===== src/rtl/lsq_mem_ctrl.sv =====
// lsq_mem_ctrl: sequences LSQ head accesses onto dmem and loaded data onto the CDB.
// Optional dmem watchdog enabled by defining LSQ_CTRL_TIMEOUT_EN.
module lsq_mem_ctrl #(
    parameter int ADDR_W  = 32,
    parameter int DATA_W  = 32,
    parameter int TAG_W   = 4,
    parameter int TIMEOUT = 255
) (
    input  logic              clk,
    input  logic              reset,
    input  logic              lsq_head_ready,
    input  logic              lsq_head_load,
    input  logic              lsq_empty,
    input  logic [ADDR_W-1:0] lsq_head_addr,
    input  logic [DATA_W-1:0] lsq_head_data,
    input  logic [TAG_W-1:0]  lsq_head_tag,
    output logic              lsq_rd_en,
    input  logic              rob_head_valid,
    input  logic [TAG_W-1:0]  rob_head_tag,
    output logic              store_done,
    input  logic              flush,
    output logic              dmem_req,
    output logic              dmem_we,
    output logic [ADDR_W-1:0] dmem_addr,
    output logic [DATA_W-1:0] dmem_wdata,
    input  logic [DATA_W-1:0] dmem_rdata,
    input  logic              dmem_ready,
    output logic              cdb_req,
    output logic [TAG_W-1:0]  cdb_tag,
    output logic [DATA_W-1:0] cdb_data,
    input  logic              cdb_grant,
    output logic              mem_err
);

    typedef enum logic [2:0] {
        IDLE,
        LD_MEM,
        LD_CDB,
        ST_MEM,
        DRAIN
    } state_t;

    state_t            state;
    state_t            state_next;
    logic [ADDR_W-1:0] addr_q;
    logic [DATA_W-1:0] wdata_q;
    logic [TAG_W-1:0]  tag_q;
    logic [DATA_W-1:0] rdata_q;
    logic              ld_go;
    logic              st_go;
    logic              capture;
    logic              timeout;

    assign ld_go = !lsq_empty && lsq_head_ready && lsq_head_load && !flush;

    // A store may only touch memory once the ROB says it is the oldest instruction.
    assign st_go = !lsq_empty && lsq_head_ready && !lsq_head_load
                   && rob_head_valid && (rob_head_tag == lsq_head_tag)
                   && !flush;

    // State register.
    always_ff @(posedge clk) begin
        if (reset) begin
            state <= IDLE;
        end else begin
            state <= state_next;
        end
    end

    // Next-state logic and handshake pulses.
    always_comb begin
        state_next = state;
        lsq_rd_en  = 1'b0;
        store_done = 1'b0;
        capture    = 1'b0;
        unique case (state)
            IDLE: begin
                if (ld_go) begin
                    state_next = LD_MEM;
                end else if (st_go) begin
                    state_next = ST_MEM;
                end
            end
            LD_MEM: begin
                if (dmem_ready) begin
                    if (flush) begin
                        state_next = IDLE;
                    end else begin
                        capture    = 1'b1;
                        state_next = LD_CDB;
                    end
                end else if (flush) begin
                    state_next = DRAIN;
                end else if (timeout) begin
                    state_next = IDLE;
                end
            end
            LD_CDB: begin
                // Flush wins over a same-cycle grant: the load is squashed.
                if (flush) begin
                    state_next = IDLE;
                end else if (cdb_grant) begin
                    lsq_rd_en  = 1'b1;
                    state_next = IDLE;
                end
            end
            ST_MEM: begin
                // The store is already architecturally committed, so flush is ignored.
                if (dmem_ready) begin
                    lsq_rd_en  = 1'b1;
                    store_done = 1'b1;
                    state_next = IDLE;
                end else if (timeout) begin
                    state_next = IDLE;
                end
            end
            DRAIN: begin
                if (dmem_ready || timeout) begin
                    state_next = IDLE;
                end
            end
            default: begin
                state_next = IDLE;
            end
        endcase
    end

    // Latch the head on launch and the read data on load completion.
    always_ff @(posedge clk) begin
        if (reset) begin
            addr_q  <= '0;
            wdata_q <= '0;
            tag_q   <= '0;
            rdata_q <= '0;
        end else begin
            if (state == IDLE && state_next != IDLE) begin
                addr_q  <= lsq_head_addr;
                wdata_q <= lsq_head_data;
                tag_q   <= lsq_head_tag;
            end
            if (capture) begin
                rdata_q <= dmem_rdata;
            end
        end
    end

    assign dmem_req   = (state == LD_MEM) || (state == ST_MEM) || (state == DRAIN);
    assign dmem_we    = (state == ST_MEM);
    assign dmem_addr  = addr_q;
    assign dmem_wdata = wdata_q;
    assign cdb_req    = (state == LD_CDB);
    assign cdb_tag    = tag_q;
    assign cdb_data   = rdata_q;

`ifdef LSQ_CTRL_TIMEOUT_EN
    localparam int CNT_W = ($clog2(TIMEOUT + 1) > 8) ? $clog2(TIMEOUT + 1) : 8;

    logic [CNT_W-1:0] wait_cnt;
    logic             err_q;
    logic             waiting;

    assign waiting = dmem_req && !dmem_ready;
    assign timeout = waiting && (wait_cnt == CNT_W'(TIMEOUT - 1));

    // Count consecutive stalled request cycles; abort and flag on expiry.
    always_ff @(posedge clk) begin
        if (reset) begin
            wait_cnt <= '0;
            err_q    <= 1'b0;
        end else begin
            if (state_next != state || !waiting) begin
                wait_cnt <= '0;
            end else begin
                wait_cnt <= wait_cnt + 1'b1;
            end
            if (timeout && !(state == LD_MEM && flush)) begin
                err_q <= 1'b1;
            end
        end
    end

    assign mem_err = err_q;
`else
    // TIMEOUT only matters to the watchdog build.
    localparam int TIMEOUT_UNUSED = TIMEOUT;

    assign timeout = 1'b0;
    assign mem_err = 1'b0;
`endif

endmodule


===== config.mk =====
export PLATFORM = asap7
export DESIGN_NAME = lsq_mem_ctrl
export DESIGN_NICKNAME = d
export VERILOG_FILES = /design/src/rtl/lsq_mem_ctrl.sv
export SDC_FILE = /design/constraint.sdc
export NUM_CORES = 1
export LEC_CHECK = 0
export BUFFER_PORTS_ARGS = -buffer_cell BUFx2_ASAP7_75t_R
export CORE_ASPECT_RATIO = 1.75
export CORE_MARGIN = 2
export CORE_UTILIZATION = 44
export CORNER = TC
export CTS_CLUSTER_DIAMETER = 8
export CTS_CLUSTER_SIZE = 16
export DETAILED_ROUTE_END_ITERATION = 16
export PLACE_DENSITY = 0.85
export SLEW_MARGIN = 10
export SYNTH_ARGS = -nofsm -noshare
export SYNTH_HDL_FRONTEND = slang
export SYNTH_SLANG_ARGS = --single-unit

===== constraint.sdc =====
# times in ps, capacitances in fF
create_clock -name clk -period 245 [get_ports clk]
set_clock_uncertainty 5 [all_clocks]
set_input_delay 36.75 -clock clk [delete_from_list [all_inputs] [get_ports clk]]
set_output_delay 36.75 -clock clk [all_outputs]
set_load 2 [all_outputs]

==> results of run 1 <==
## through the flow
step,cell area (sq um),power (W),instances,hold WS (ps)
2_1_floorplan,62.5,0.000613,476,28.9
3_3_place_gp,81.1,0.000666,799,49.2
3_5_place_dp,81.1,0.000669,799,49.6
4_1_cts,98.0,0.00100,939,3.83
5_1_grt,102,0.00103,950,2.39
6_report,102,0.00100,950,5.29
## how the worst max path moves through the flow
stage / start / to / slack (ps) / depth (start not counted)
after global routing: state[0]$_SDFF_PP0_ / lsq_rd_en / -56 / 6
after detailed placement: lsq_head_tag[3] / dmem_addr[8]$_SDFFE_PP0P_ / -25 / 8
after CTS: state[0]$_SDFF_PP0_ / lsq_rd_en / -49 / 6
after global placement: lsq_head_tag[3] / dmem_addr[3]$_SDFFE_PP0P_ / -23 / 8
final: state[0]$_SDFF_PP0_ / dmem_addr[14]$_SDFFE_PP0P_ / -47 / 8
after floorplan: state[2]$_SDFF_PP0_ / cdb_tag[3]$_SDFFE_PP0P_ / -12 / 7
## worst max-delay path: stages, from the launching register on
cell      delay, ps
DFFHQNx1         59
BUFx3            21
AND2x4           18
AND4x2           39
OAI21x1          29
BUFx6f           35
BUFx12f          26
NAND2x2          11
OA211x2          28
## layout make-up
type	instances	area [sq um]
Clock buffer	11	1.47
Clock inverter	4	0.627
Fill cell	518	34.7
Inverter	106	4.68
Multi-Input combinational cell	231	28.4
Sequential cell	103	30.0
Tap cell	114	3.32
Tie cell	1	0.0437
Timing Repair Buffer	380	32.9
## flip-flops by register name, summed over array words and instances, names as in the netlist
| register | count |
|---|---|
| cdb_data | 32 |
| dmem_addr | 32 |
| dmem_wdata | 32 |
| cdb_tag | 4 |
| state | 3 |
## routing by layer
layer,up-vias,share of wire (%)
M1,2224,-
M5,0,6.8
M2,2968,31
M6,0,0
M3,446,49
M7,-,0
M4,121,13
## what timing repair did
action                                  in CTS  in global routing
hold buffers                               102                  0
resized for setup                           99                 50
pin swaps                                   62                 11
endpoints found under the setup margin      81                106
setup buffers                                7                  7
gates cloned                                16                  5
hold endpoints to repair                   101                  0
## Yosys cell counts (all sizes together), types with 2 or more instances
| cell | instances |
|---|---|
| AO32 | 2 |
| DFFHQN | 103 |
| OAI21 | 2 |
| NAND2 | 101 |
| INV | 106 |
| BUF | 35 |
| NOR2 | 3 |
| OA211 | 100 |
| OA21 | 2 |
| AND2 | 6 |
| AND4 | 2 |
| XNOR2 | 4 |
| AO21 | 4 |
## power by group through the flow
stage / logic [W] / clock network (W) / registers (W)
after floorplan: 0.0000670 / 0 / 0.000546
after global placement: 0.000120 / 0 / 0.000547
after detailed placement: 0.000122 / 0 / 0.000547
after CTS: 0.000170 / 0.000301 / 0.000529
after global routing: 0.000183 / 0.000315 / 0.000530
final: 0.000176 / 0.000299 / 0.000530
## kinds of logic (layout without fill, tap and decap cells)
logic type	Yosys count	count (layout)	share of synthesized area [%]
AO/OA/AOI/OAI	110	110	20.5
XOR/XNOR	4	4	1.04
flip-flops	103	103	48.6
buffers and inverters	141	501	12.7
AND/OR/NAND/NOR	117	117	17.0
other	1	1	0.0708
==> metrics.md, run 1 <==
| Metric | Value |
|---|---|
| Status | complete, but fails checks |
| Failing checks | negative setup slack |
| M2 global-route usage | around 17% |
| Synthesized area | approximately 60 sq um |
| Hold Crit Start | reset |
| Fmax | ~3400 MHz |
| Flop pwr share | a little over half |
| Sink Count | 103 |
| Commonest non-fill, non-tap cell in the layout | BUFx2 |
| Yosys warns | 1 |
| Worst slack, placed | -25.0 ps |
| Total leakage power | roughly 120 nW |
| Std-Cell Rows | 57 |
| Initial cell density of the core | between 40% and 50% |
| Hold crit path type | in2reg |
| WL M2 | ~660 microns |
| Fin crit share | 119% |
| Critical Path RT | between 200 and 300 ps |
| Vias | between 5000 and 6000 |
| Main flop type after synthesis | DFFHQNx1 |
| Ys async rst share | 0% |
| Peak VDD IR | 4010 uV |
| TritonCTS Buffers | 9 |
| Comb pwr share | about 18% |
| Arrival @ worst endpoint | roughly 340 ps |
| Cells on worst reg2reg path | 8 |
| Final setup fails | between 100 and 150 |
| Clk Latency, worst-skew pair | roughly 67 ps |
| Final hold vios | 0 |
| Overall global routing resource usage | 9.39% |
| Post-route setup TNS | -3347 ps |
| Maximum buffer depth of the clock tree | 2 |
| Netlist cell types | 22 |
| Register area share after synthesis | ~49% |
| Die X | between 10 and 15 microns |
| Minimum clock period | 292 ps |
| Worst Path Max Fanout | 8 |
| Antenna-violating nets left | 0 |
| Antenna cells | 0 |
| Rel. slew slack | between 70% and 80% |
| Int Power | approximately 0.00075 W |
| Vias in the first global route | 5774 |
| Vias per std cell | ~6.1 |
| Sw Pwr | 0.000259 W |
| Most frequent cells in the layout | BUFx2, INVx1, DFFHQNx1, OA211x2, NAND2x2 |
| DR WL/cell | around 2.3 microns |
| Global Route M4 Usage | between 4 and 5% |
| DIE HEIGHT | ~20 microns |
| IO Pins | 219 |
| Setup ws final | -46.8 ps |
| Grt M3 use | roughly a fifth |
| Largest net degree at the start of global routing | 37 |
| R2r startpoint | state[0]$_SDFF_PP0_ |
| Starting DRT DRC Count | between 100 and 150 |
| Port Buf Inserts | 217 |
| Reg2reg setup slack | -47 ps |
| Gr ovfl total | 0 |
| Slew @ Worst Pin | around 66 ps |
| Post-synth top area cell | DFFHQNx1 |
| Clk slew on worst S/H paths | 32 ps |
| TritonCTS clock tree | done |
| Share of cells above drive strength 1 | between 70% and 80% |
| GPL Wtd Cong | between 0.5 and 0.6 |
| DRC | 0 |
| Die area | approximately 250 sq um |
| Core box area | roughly 140 sq um |
| Area Growth Syn to Fin | 64.4% |
| Fin nets | approximately 950 |
| Avg Cell Area, Syn | 0.130 sq um |
| Critical path endpoint category | flop |
| PwrDens | a little under 10000 mW/mm^2 |
| Post-synth net total | between 500 and 600 |
| Post-Synthesis Cells | about 480 |
| Synth area leaders | DFFHQNx1, OA211x2, NAND2x1 |
| #FFs+latches synth | about 100 |
| Max-Cap Viols | 0 |
| Pins Over Slew Limit | 0 |
| Fin util | roughly three quarters |
| DRT Pass-1 Iters | 4 |
| Unrepaired setup endpoints after global routing | yes |
| DPL Wire Length | around 1500 microns |
| Yosys top cell area share | between 40% and 50% |
| Hold endpoint | state[0]$_SDFF_PP0_ |
| Most Crowded Layer GR | M3 |
| RR Endpoint | dmem_addr[14]$_SDFFE_PP0P_ |
| Worst setup path class | reg2reg |
| Clk Tree Root Cell | BUFx4 |
| First-pass GRT wire length | ~3000 microns |
| Sw frac | between 20% and 30% |
| Hold Crit Depth | 4 |
| Startpoint Class | flop |
| Routed wl M4 | between 200 and 300 microns |
| Clk pwr share | between 20% and 30% |
| Routed length on M3 | approximately 1000 microns |
| Drt total wl | around 2100 microns |
| Htree depth | 3 |
Note: power is estimated with default switching activity, not from simulation.
==> run 2, diff against run 1 <==
--- a/config.mk
+++ b/config.mk
@@ -13,7 +13,7 @@
 export CTS_CLUSTER_DIAMETER = 8
 export CTS_CLUSTER_SIZE = 16
 export DETAILED_ROUTE_END_ITERATION = 16
-export PLACE_DENSITY = 0.85
+export PLACE_DENSITY = 0.77
 export SLEW_MARGIN = 10
 export SYNTH_ARGS = -nofsm -noshare
 export SYNTH_HDL_FRONTEND = slang
==> constraint.sdc (replaced) <==
# times in ps, capacitances in fF
create_clock -name clk -period 245 [get_ports clk]
set_clock_uncertainty 5 [all_clocks]
set_input_delay 24.5 -clock clk [delete_from_list [all_inputs] [get_ports clk]]
set_output_delay 24.5 -clock clk [all_outputs]
set_load 2 [all_outputs]
==> run 2 against run 1 <==
The flow still finishes with violations (negative setup slack). Sequential power hardly changed. Clock-buffer cell count is 1 lower. Register-to-register slack better by 5 ps. Worst hold slack worse by 0.37 ps. Critical path depth is 2 lower.
==> metrics.md, run 2 (synthesis results as in run 1) <==
| Metric | Value |
|---|---|
| DRC | 0 |
| WL M2 | around 690 microns |
| Startpoint Class | flop |
| Sink Count | roughly 100 |
| Drt total wl | 2270 microns |
| Initial cell density of the core | a little under half |
| Fmax | between 3000 and 4000 MHz |
| Die X | 13.0 microns |
| Clk slew on worst S/H paths | between 30 and 40 ps |
| Vias in the first global route | approximately 6000 |
| Port Buf Inserts | 217 |
| Post-route setup TNS | -3267 ps |
| Clk Latency, worst-skew pair | roughly 70 ps |
| Cells on worst reg2reg path | 9 |
| Final setup fails | between 100 and 150 |
| Maximum buffer depth of the clock tree | 2 |
| Slew @ Worst Pin | approximately 66 ps |
| Unrepaired setup endpoints after global routing | yes |
| Worst-path cell chain | BUFx3, INVx3, BUFx6f, AND3x4, AO32x1, BUFx3 |
| WHS | about 4.9 ps |
| Gr ovfl total | 0 |
| Std-Cell Rows | between 50 and 60 |
| Vias | a little over 6000 |
| Share of cells above drive strength 1 | a little under three quarters |
| DPL Wire Length | 1440 microns |
| Fin util | 79.0% |
| Arrival @ worst endpoint | ~260 ps |
| IO Pins | around 220 |
| Commonest non-fill, non-tap cell in the layout | BUFx2 |
| Starting DRT DRC Count | approximately 130 |
| TritonCTS clock tree | done |
| First-pass GRT wire length | ~3200 microns |
| Max-Cap Viols | 0 |
| GPL Wtd Cong | approximately 0.58 |
| Htree depth | 3 |
| Critical Path RT | between 200 and 250 ps |
| Hold crit path type | in2reg |
| Area after DPL | about 80 sq um |
| Routed length on M3 | about 1200 microns |
| Die area | 255 sq um |
| TritonCTS Buffers | 9 |
| Failing checks | negative setup slack |
| Vias per std cell | about 5.9 |
| Pins Over Slew Limit | 0 |
| PwrDens | approximately 9400 mW/mm^2 |
| Crit path max-delay family | buffers and inverters |
| Rel. slew slack | ~80% |
| Hold Crit Depth | 5 |
| Max incr delay on CP | 63 ps |
| DIE HEIGHT | about 20 microns |
| Worst slack, placed | -35.2 ps |
| Antenna cells | 0 |
| Area Growth Syn to Fin | 74.2% |
| Clk Tree Root Cell | BUFx4 |
| Most frequent CP cell | BUFx3 |
| Fin crit share | 117% |
| Final Cell Area | around 110 sq um |
| Largest net degree at the start of global routing | 38 |
| Reg2reg setup slack | -42 ps |
| Routed wl M4 | roughly 280 microns |
| DR WL/cell | 2.16 microns |
| Worst Path Max Fanout | 3 |
| Peak VDD IR | between 3000 and 4000 uV |
| Overall global routing resource usage | under 10% |
| Bufs and invs on worst path | 4 |
| Critical path endpoint category | output pin |
| Instance count on the critical path | 6 |
| Slowest stage cell, crit path | DFFHQNx1 |
| DRT Pass-1 Iters | 4 |
| Minimum clock period | roughly 290 ps |
| Most frequent cells in the layout | BUFx2, INVx1, DFFHQNx1, OA211x2, NAND2x2 |
| Final hold vios | 0 |
| Total leakage power | ~120 nW |
| Worst setup path class | reg2out |
| Fin nets | approximately 1000 |
| Setup ws final | -42.7 ps |
| Antenna-violating nets left | 0 |
| Status | complete, but fails checks |
| Core box area | 136 sq um |
| Max Used Layer | M5 |
run 2: tightest hold or removal path, stage by stage:
cell and delay, ps:
BUFx2 14, BUFx2 16, BUFx2 18, BUFx2 18, NOR2x1 9
run 2: path summary, 6_finish.rpt:
kind | from | end
setup / recovery | state[0]$_SDFF_PP0_ | lsq_rd_en
hold / removal | reset | state[0]$_SDFF_PP0_
setup reg to reg | state[0]$_SDFF_PP0_ | cdb_data[0]$_SDFFE_PP0P_
hold reg to reg | cdb_data[8]$_SDFFE_PP0P_ | cdb_data[8]$_SDFFE_PP0P_
run 2: metrics by stage:
step	cells	power, W
floorplan	476	0.000613
global placement	803	0.000667
detailed placement	803	0.000669
CTS	1009	0.000992
global route	1051	0.00103
finish	1051	0.00101
run 2: repair_timing:
action                                 4_1_cts  5_1_grt
hold buffers                               170       34
setup buffers                                9        3
endpoints found under the hold margin      102       18
pin swaps                                   52       18
cloned                                      11        5
gates resized for setup                     84       22
setup endpoints to repair                  100      106
run 2: where the power goes:
| group | total (W) | leakage, nW | switching (W) | internal (W) |
|---|---|---|---|---|
| sequential | 0.000529 | 22.7 | 0.0000145 | 0.000514 |
| clock | 0.000281 | 2.09 | 0.000191 | 0.0000902 |
| combinational | 0.000200 | 95.0 | 0.0000768 | 0.000123 |
run 2: metal layers:
| metal | GRT usage [%] | vias up |
|---|---|---|
| M5 | 3.76 | 0 |
| M7 | 0 | - |
| M4 | 4.75 | 133 |
| M2 | 17.5 | 3191 |
| M3 | 21.1 | 460 |
| M1 | - | 2425 |
| M6 | 0 | 0 |
run 2: layout make-up:
| cell class | instances | area, sq um |
|---|---|---|
| flip-flops and latches | 103 | 30.0 |
| multi-input cells | 231 | 27.4 |
| inverters | 106 | 4.72 |
| fillers | 514 | 28.7 |
| well taps | 114 | 3.32 |
| tie cells | 1 | 0.0437 |
| clock inverters | 6 | 1.14 |
| clock buffers | 10 | 0.991 |
| repair buffers | 480 | 40.0 |
==> run 3, diff against run 2 <==
--- a/config.mk
+++ b/config.mk
@@ -13,7 +13,7 @@
 export CTS_CLUSTER_DIAMETER = 8
 export CTS_CLUSTER_SIZE = 16
 export DETAILED_ROUTE_END_ITERATION = 16
-export PLACE_DENSITY = 0.77
+export PLACE_DENSITY = 0.79
 export SLEW_MARGIN = 10
 export SYNTH_ARGS = -nofsm -noshare
 export SYNTH_HDL_FRONTEND = slang
==> run 3 against run 2 <==
Worst setup slack improved by 2.4 ps. Critical endpoint is now dmem_addr[8]$_SDFFE_PP0P_. Final area rose by 0.68%. Global-route usage rose by 0.68 points. Sequential power barely moved. Clock power rose by 5%. Largest power group unchanged. Power rose by 1.8%. Fmax rose by 0.85%. The flow still finishes with violations (negative setup slack). Largest cell class unchanged.
==> metrics.md, run 3 (synthesis results as in run 1) <==
| Metric | Value |
|---|---|
| Fin nets | between 1000 and 1500 |
| Std-Cell Rows | 57 |
| Final hold vios | 0 |
| Area Growth Syn to Fin | 75.4% |
| Die X | about 13 microns |
| Starting DRT DRC Count | approximately 170 |
| Worst-path cell chain | AND2x2, AND4x1, OAI21x1, BUFx6f, BUFx12f, NAND2x2, OA211x2 |
| PwrDens | about 9500 mW/mm^2 |
| Rel. slew slack | about three quarters |
| Failing checks | negative setup slack |
| Worst slack, placed | -26.6 ps |
| TritonCTS Buffers | 9 |
| Largest net degree at the start of global routing | between 40 and 50 |
| Sink Count | between 100 and 150 |
| Vias | around 6300 |
| Power, Total | 0.00103 W |
| Status | complete, but fails checks |
| Arrival @ worst endpoint | about 340 ps |
| Peak VDD IR | 3660 uV |
| Vias per std cell | about 6.0 |
| Setup ws final | -40.3 ps |
| First-pass GRT wire length | between 3000 and 4000 microns |
| Vias in the first global route | 6087 |
| Antenna cells | 0 |
| Max-Cap Viols | 0 |
| Crit path max-delay family | simple AND/OR/NAND/NOR gates |
| Final setup fails | ~110 |
| Gr ovfl total | 0 |
| Clk slew on worst S/H paths | around 34 ps |
| Worst Path Max Fanout | 8 |
| DR WL/cell | between 2 and 2.5 microns |
| Slew @ Worst Pin | 78.6 ps |
| Critical path endpoint category | flop |
| Post-route setup TNS | -3230 ps |
| DIE HEIGHT | 19.7 microns |
| Startpoint Class | flop |
| Fin util | roughly four fifths |
| Share of cells above drive strength 1 | around three quarters |
| DRC | 0 |
| IO Pins | between 200 and 250 |
| Antenna-violating nets left | 0 |
| Max incr delay on CP | approximately 61 ps |
| Pins Over Slew Limit | 0 |
| Worst setup path class | reg2reg |
| Bufs and invs on worst path | 2 |
| Unrepaired setup endpoints after global routing | yes |
| Clk Tree Root Cell | BUFx4 |
| Maximum buffer depth of the clock tree | 2 |
| Hold crit path type | in2reg |
| Fin crit share | 116% |
| Core box area | approximately 140 sq um |
| Initial cell density of the core | 45.3% |
| Slowest stage cell, crit path | DFFHQNx1 |
| GPL Wtd Cong | approximately 0.56 |
| Minimum clock period | between 200 and 300 ps |
| Overall global routing resource usage | 10.4% |
| Clk Latency, worst-skew pair | a little under 70 ps |
| TritonCTS clock tree | done |
| Fmax | roughly 3500 MHz |
| DPL Wire Length | around 1400 microns |
| Total leakage power | 121 nW |
| Die area | approximately 250 sq um |
| Port Buf Inserts | about 220 |
| Critical Path RT | 297 ps |
| Most frequent cells in the layout | BUFx2, INVx1, DFFHQNx1, OA211x2, NAND2x2 |
| DRT Pass-1 Iters | 4 |
| Drt total wl | approximately 2400 microns |
| Htree depth | 3 |
| Commonest non-fill, non-tap cell in the layout | BUFx2 |
run 3: changes by cell type in the layout (fill, tap and decap cells not counted), moves of 3 or more:
cell | previous run | this run
BUFx6f | 16 | 20
NAND2x1 | 44 | 29
INVx6 | 0 | 3
NAND2x2 | 57 | 72
BUFx16f | 0 | 3
BUFx4f | 0 | 3
BUFx12f | 17 | 12
BUFx4 | 20 | 13
run 3: per-stage QoR:
step	cell area, sq um	cells	hold WS [ps]
finish	108	1049	7.28
global route	108	1049	4.65
CTS	105	1009	-19.5
detailed placement	80.6	792	37.0
global placement	80.6	792	37.0
floorplan	62.5	476	16.7
run 3: worst paths after layout:
kind | start | end | slack, ps | cells after the start
worst min register to register | dmem_wdata[28]$_SDFFE_PP0P_ | dmem_wdata[28]$_SDFFE_PP0P_ | 77 | 3
worst max-delay path | state[2]$_SDFF_PP0_ | dmem_addr[8]$_SDFFE_PP0P_ | -40 | 7
worst max register to register | state[2]$_SDFF_PP0_ | dmem_addr[8]$_SDFFE_PP0P_ | -40 | 7
worst min-delay path | reset | state[0]$_SDFF_PP0_ | 7 | 5
run 3: repair_timing:
| item | in CTS | in global routing |
|---|---|---|
| resized for setup | 100 | 29 |
| hold endpoints to repair | 102 | 18 |
| pin swaps | 67 | 23 |
| hold buffers | 170 | 34 |
| cloned | 19 | 4 |
| endpoints found under the setup margin | 86 | 106 |
| setup buffers | 12 | 5 |
run 3: power by group:
| group | total, W | internal, W | switching [W] | leakage (nW) |
|---|---|---|---|---|
| logic | 0.000206 | 0.000126 | 0.0000794 | 96.1 |
| registers | 0.000529 | 0.000514 | 0.0000150 | 22.7 |
| clock network | 0.000294 | 0.000107 | 0.000187 | 2.28 |
run 3: worst reg2reg max path, delay by kind of cell, from the launching register on:
kind | cells | stage delay [ps]
AOI/OAI and AO/OA | 2 | 65
DFF | 1 | 61
and+or+nand+nor | 3 | 75
buffers and inverters | 2 | 69
run 3: layout make-up:
class | count | area (sq um)
clock inverters | 5 | 0.802
fillers | 498 | 27.9
tie cells | 1 | 0.0437
repair buffers | 478 | 39.9
multi-input cells | 231 | 28.3
flip-flops and latches | 103 | 30.0
well taps | 114 | 3.32
clock buffers | 11 | 1.24
inverters | 106 | 4.72
run 3: metal layers:
metal  global-route usage, %  routed length [microns]
M2                      18.8                      705
M5                      4.08                      159
M3                      22.5                     1210
M4                      4.97                      295
M6                         0                        0
M7                         0                        0
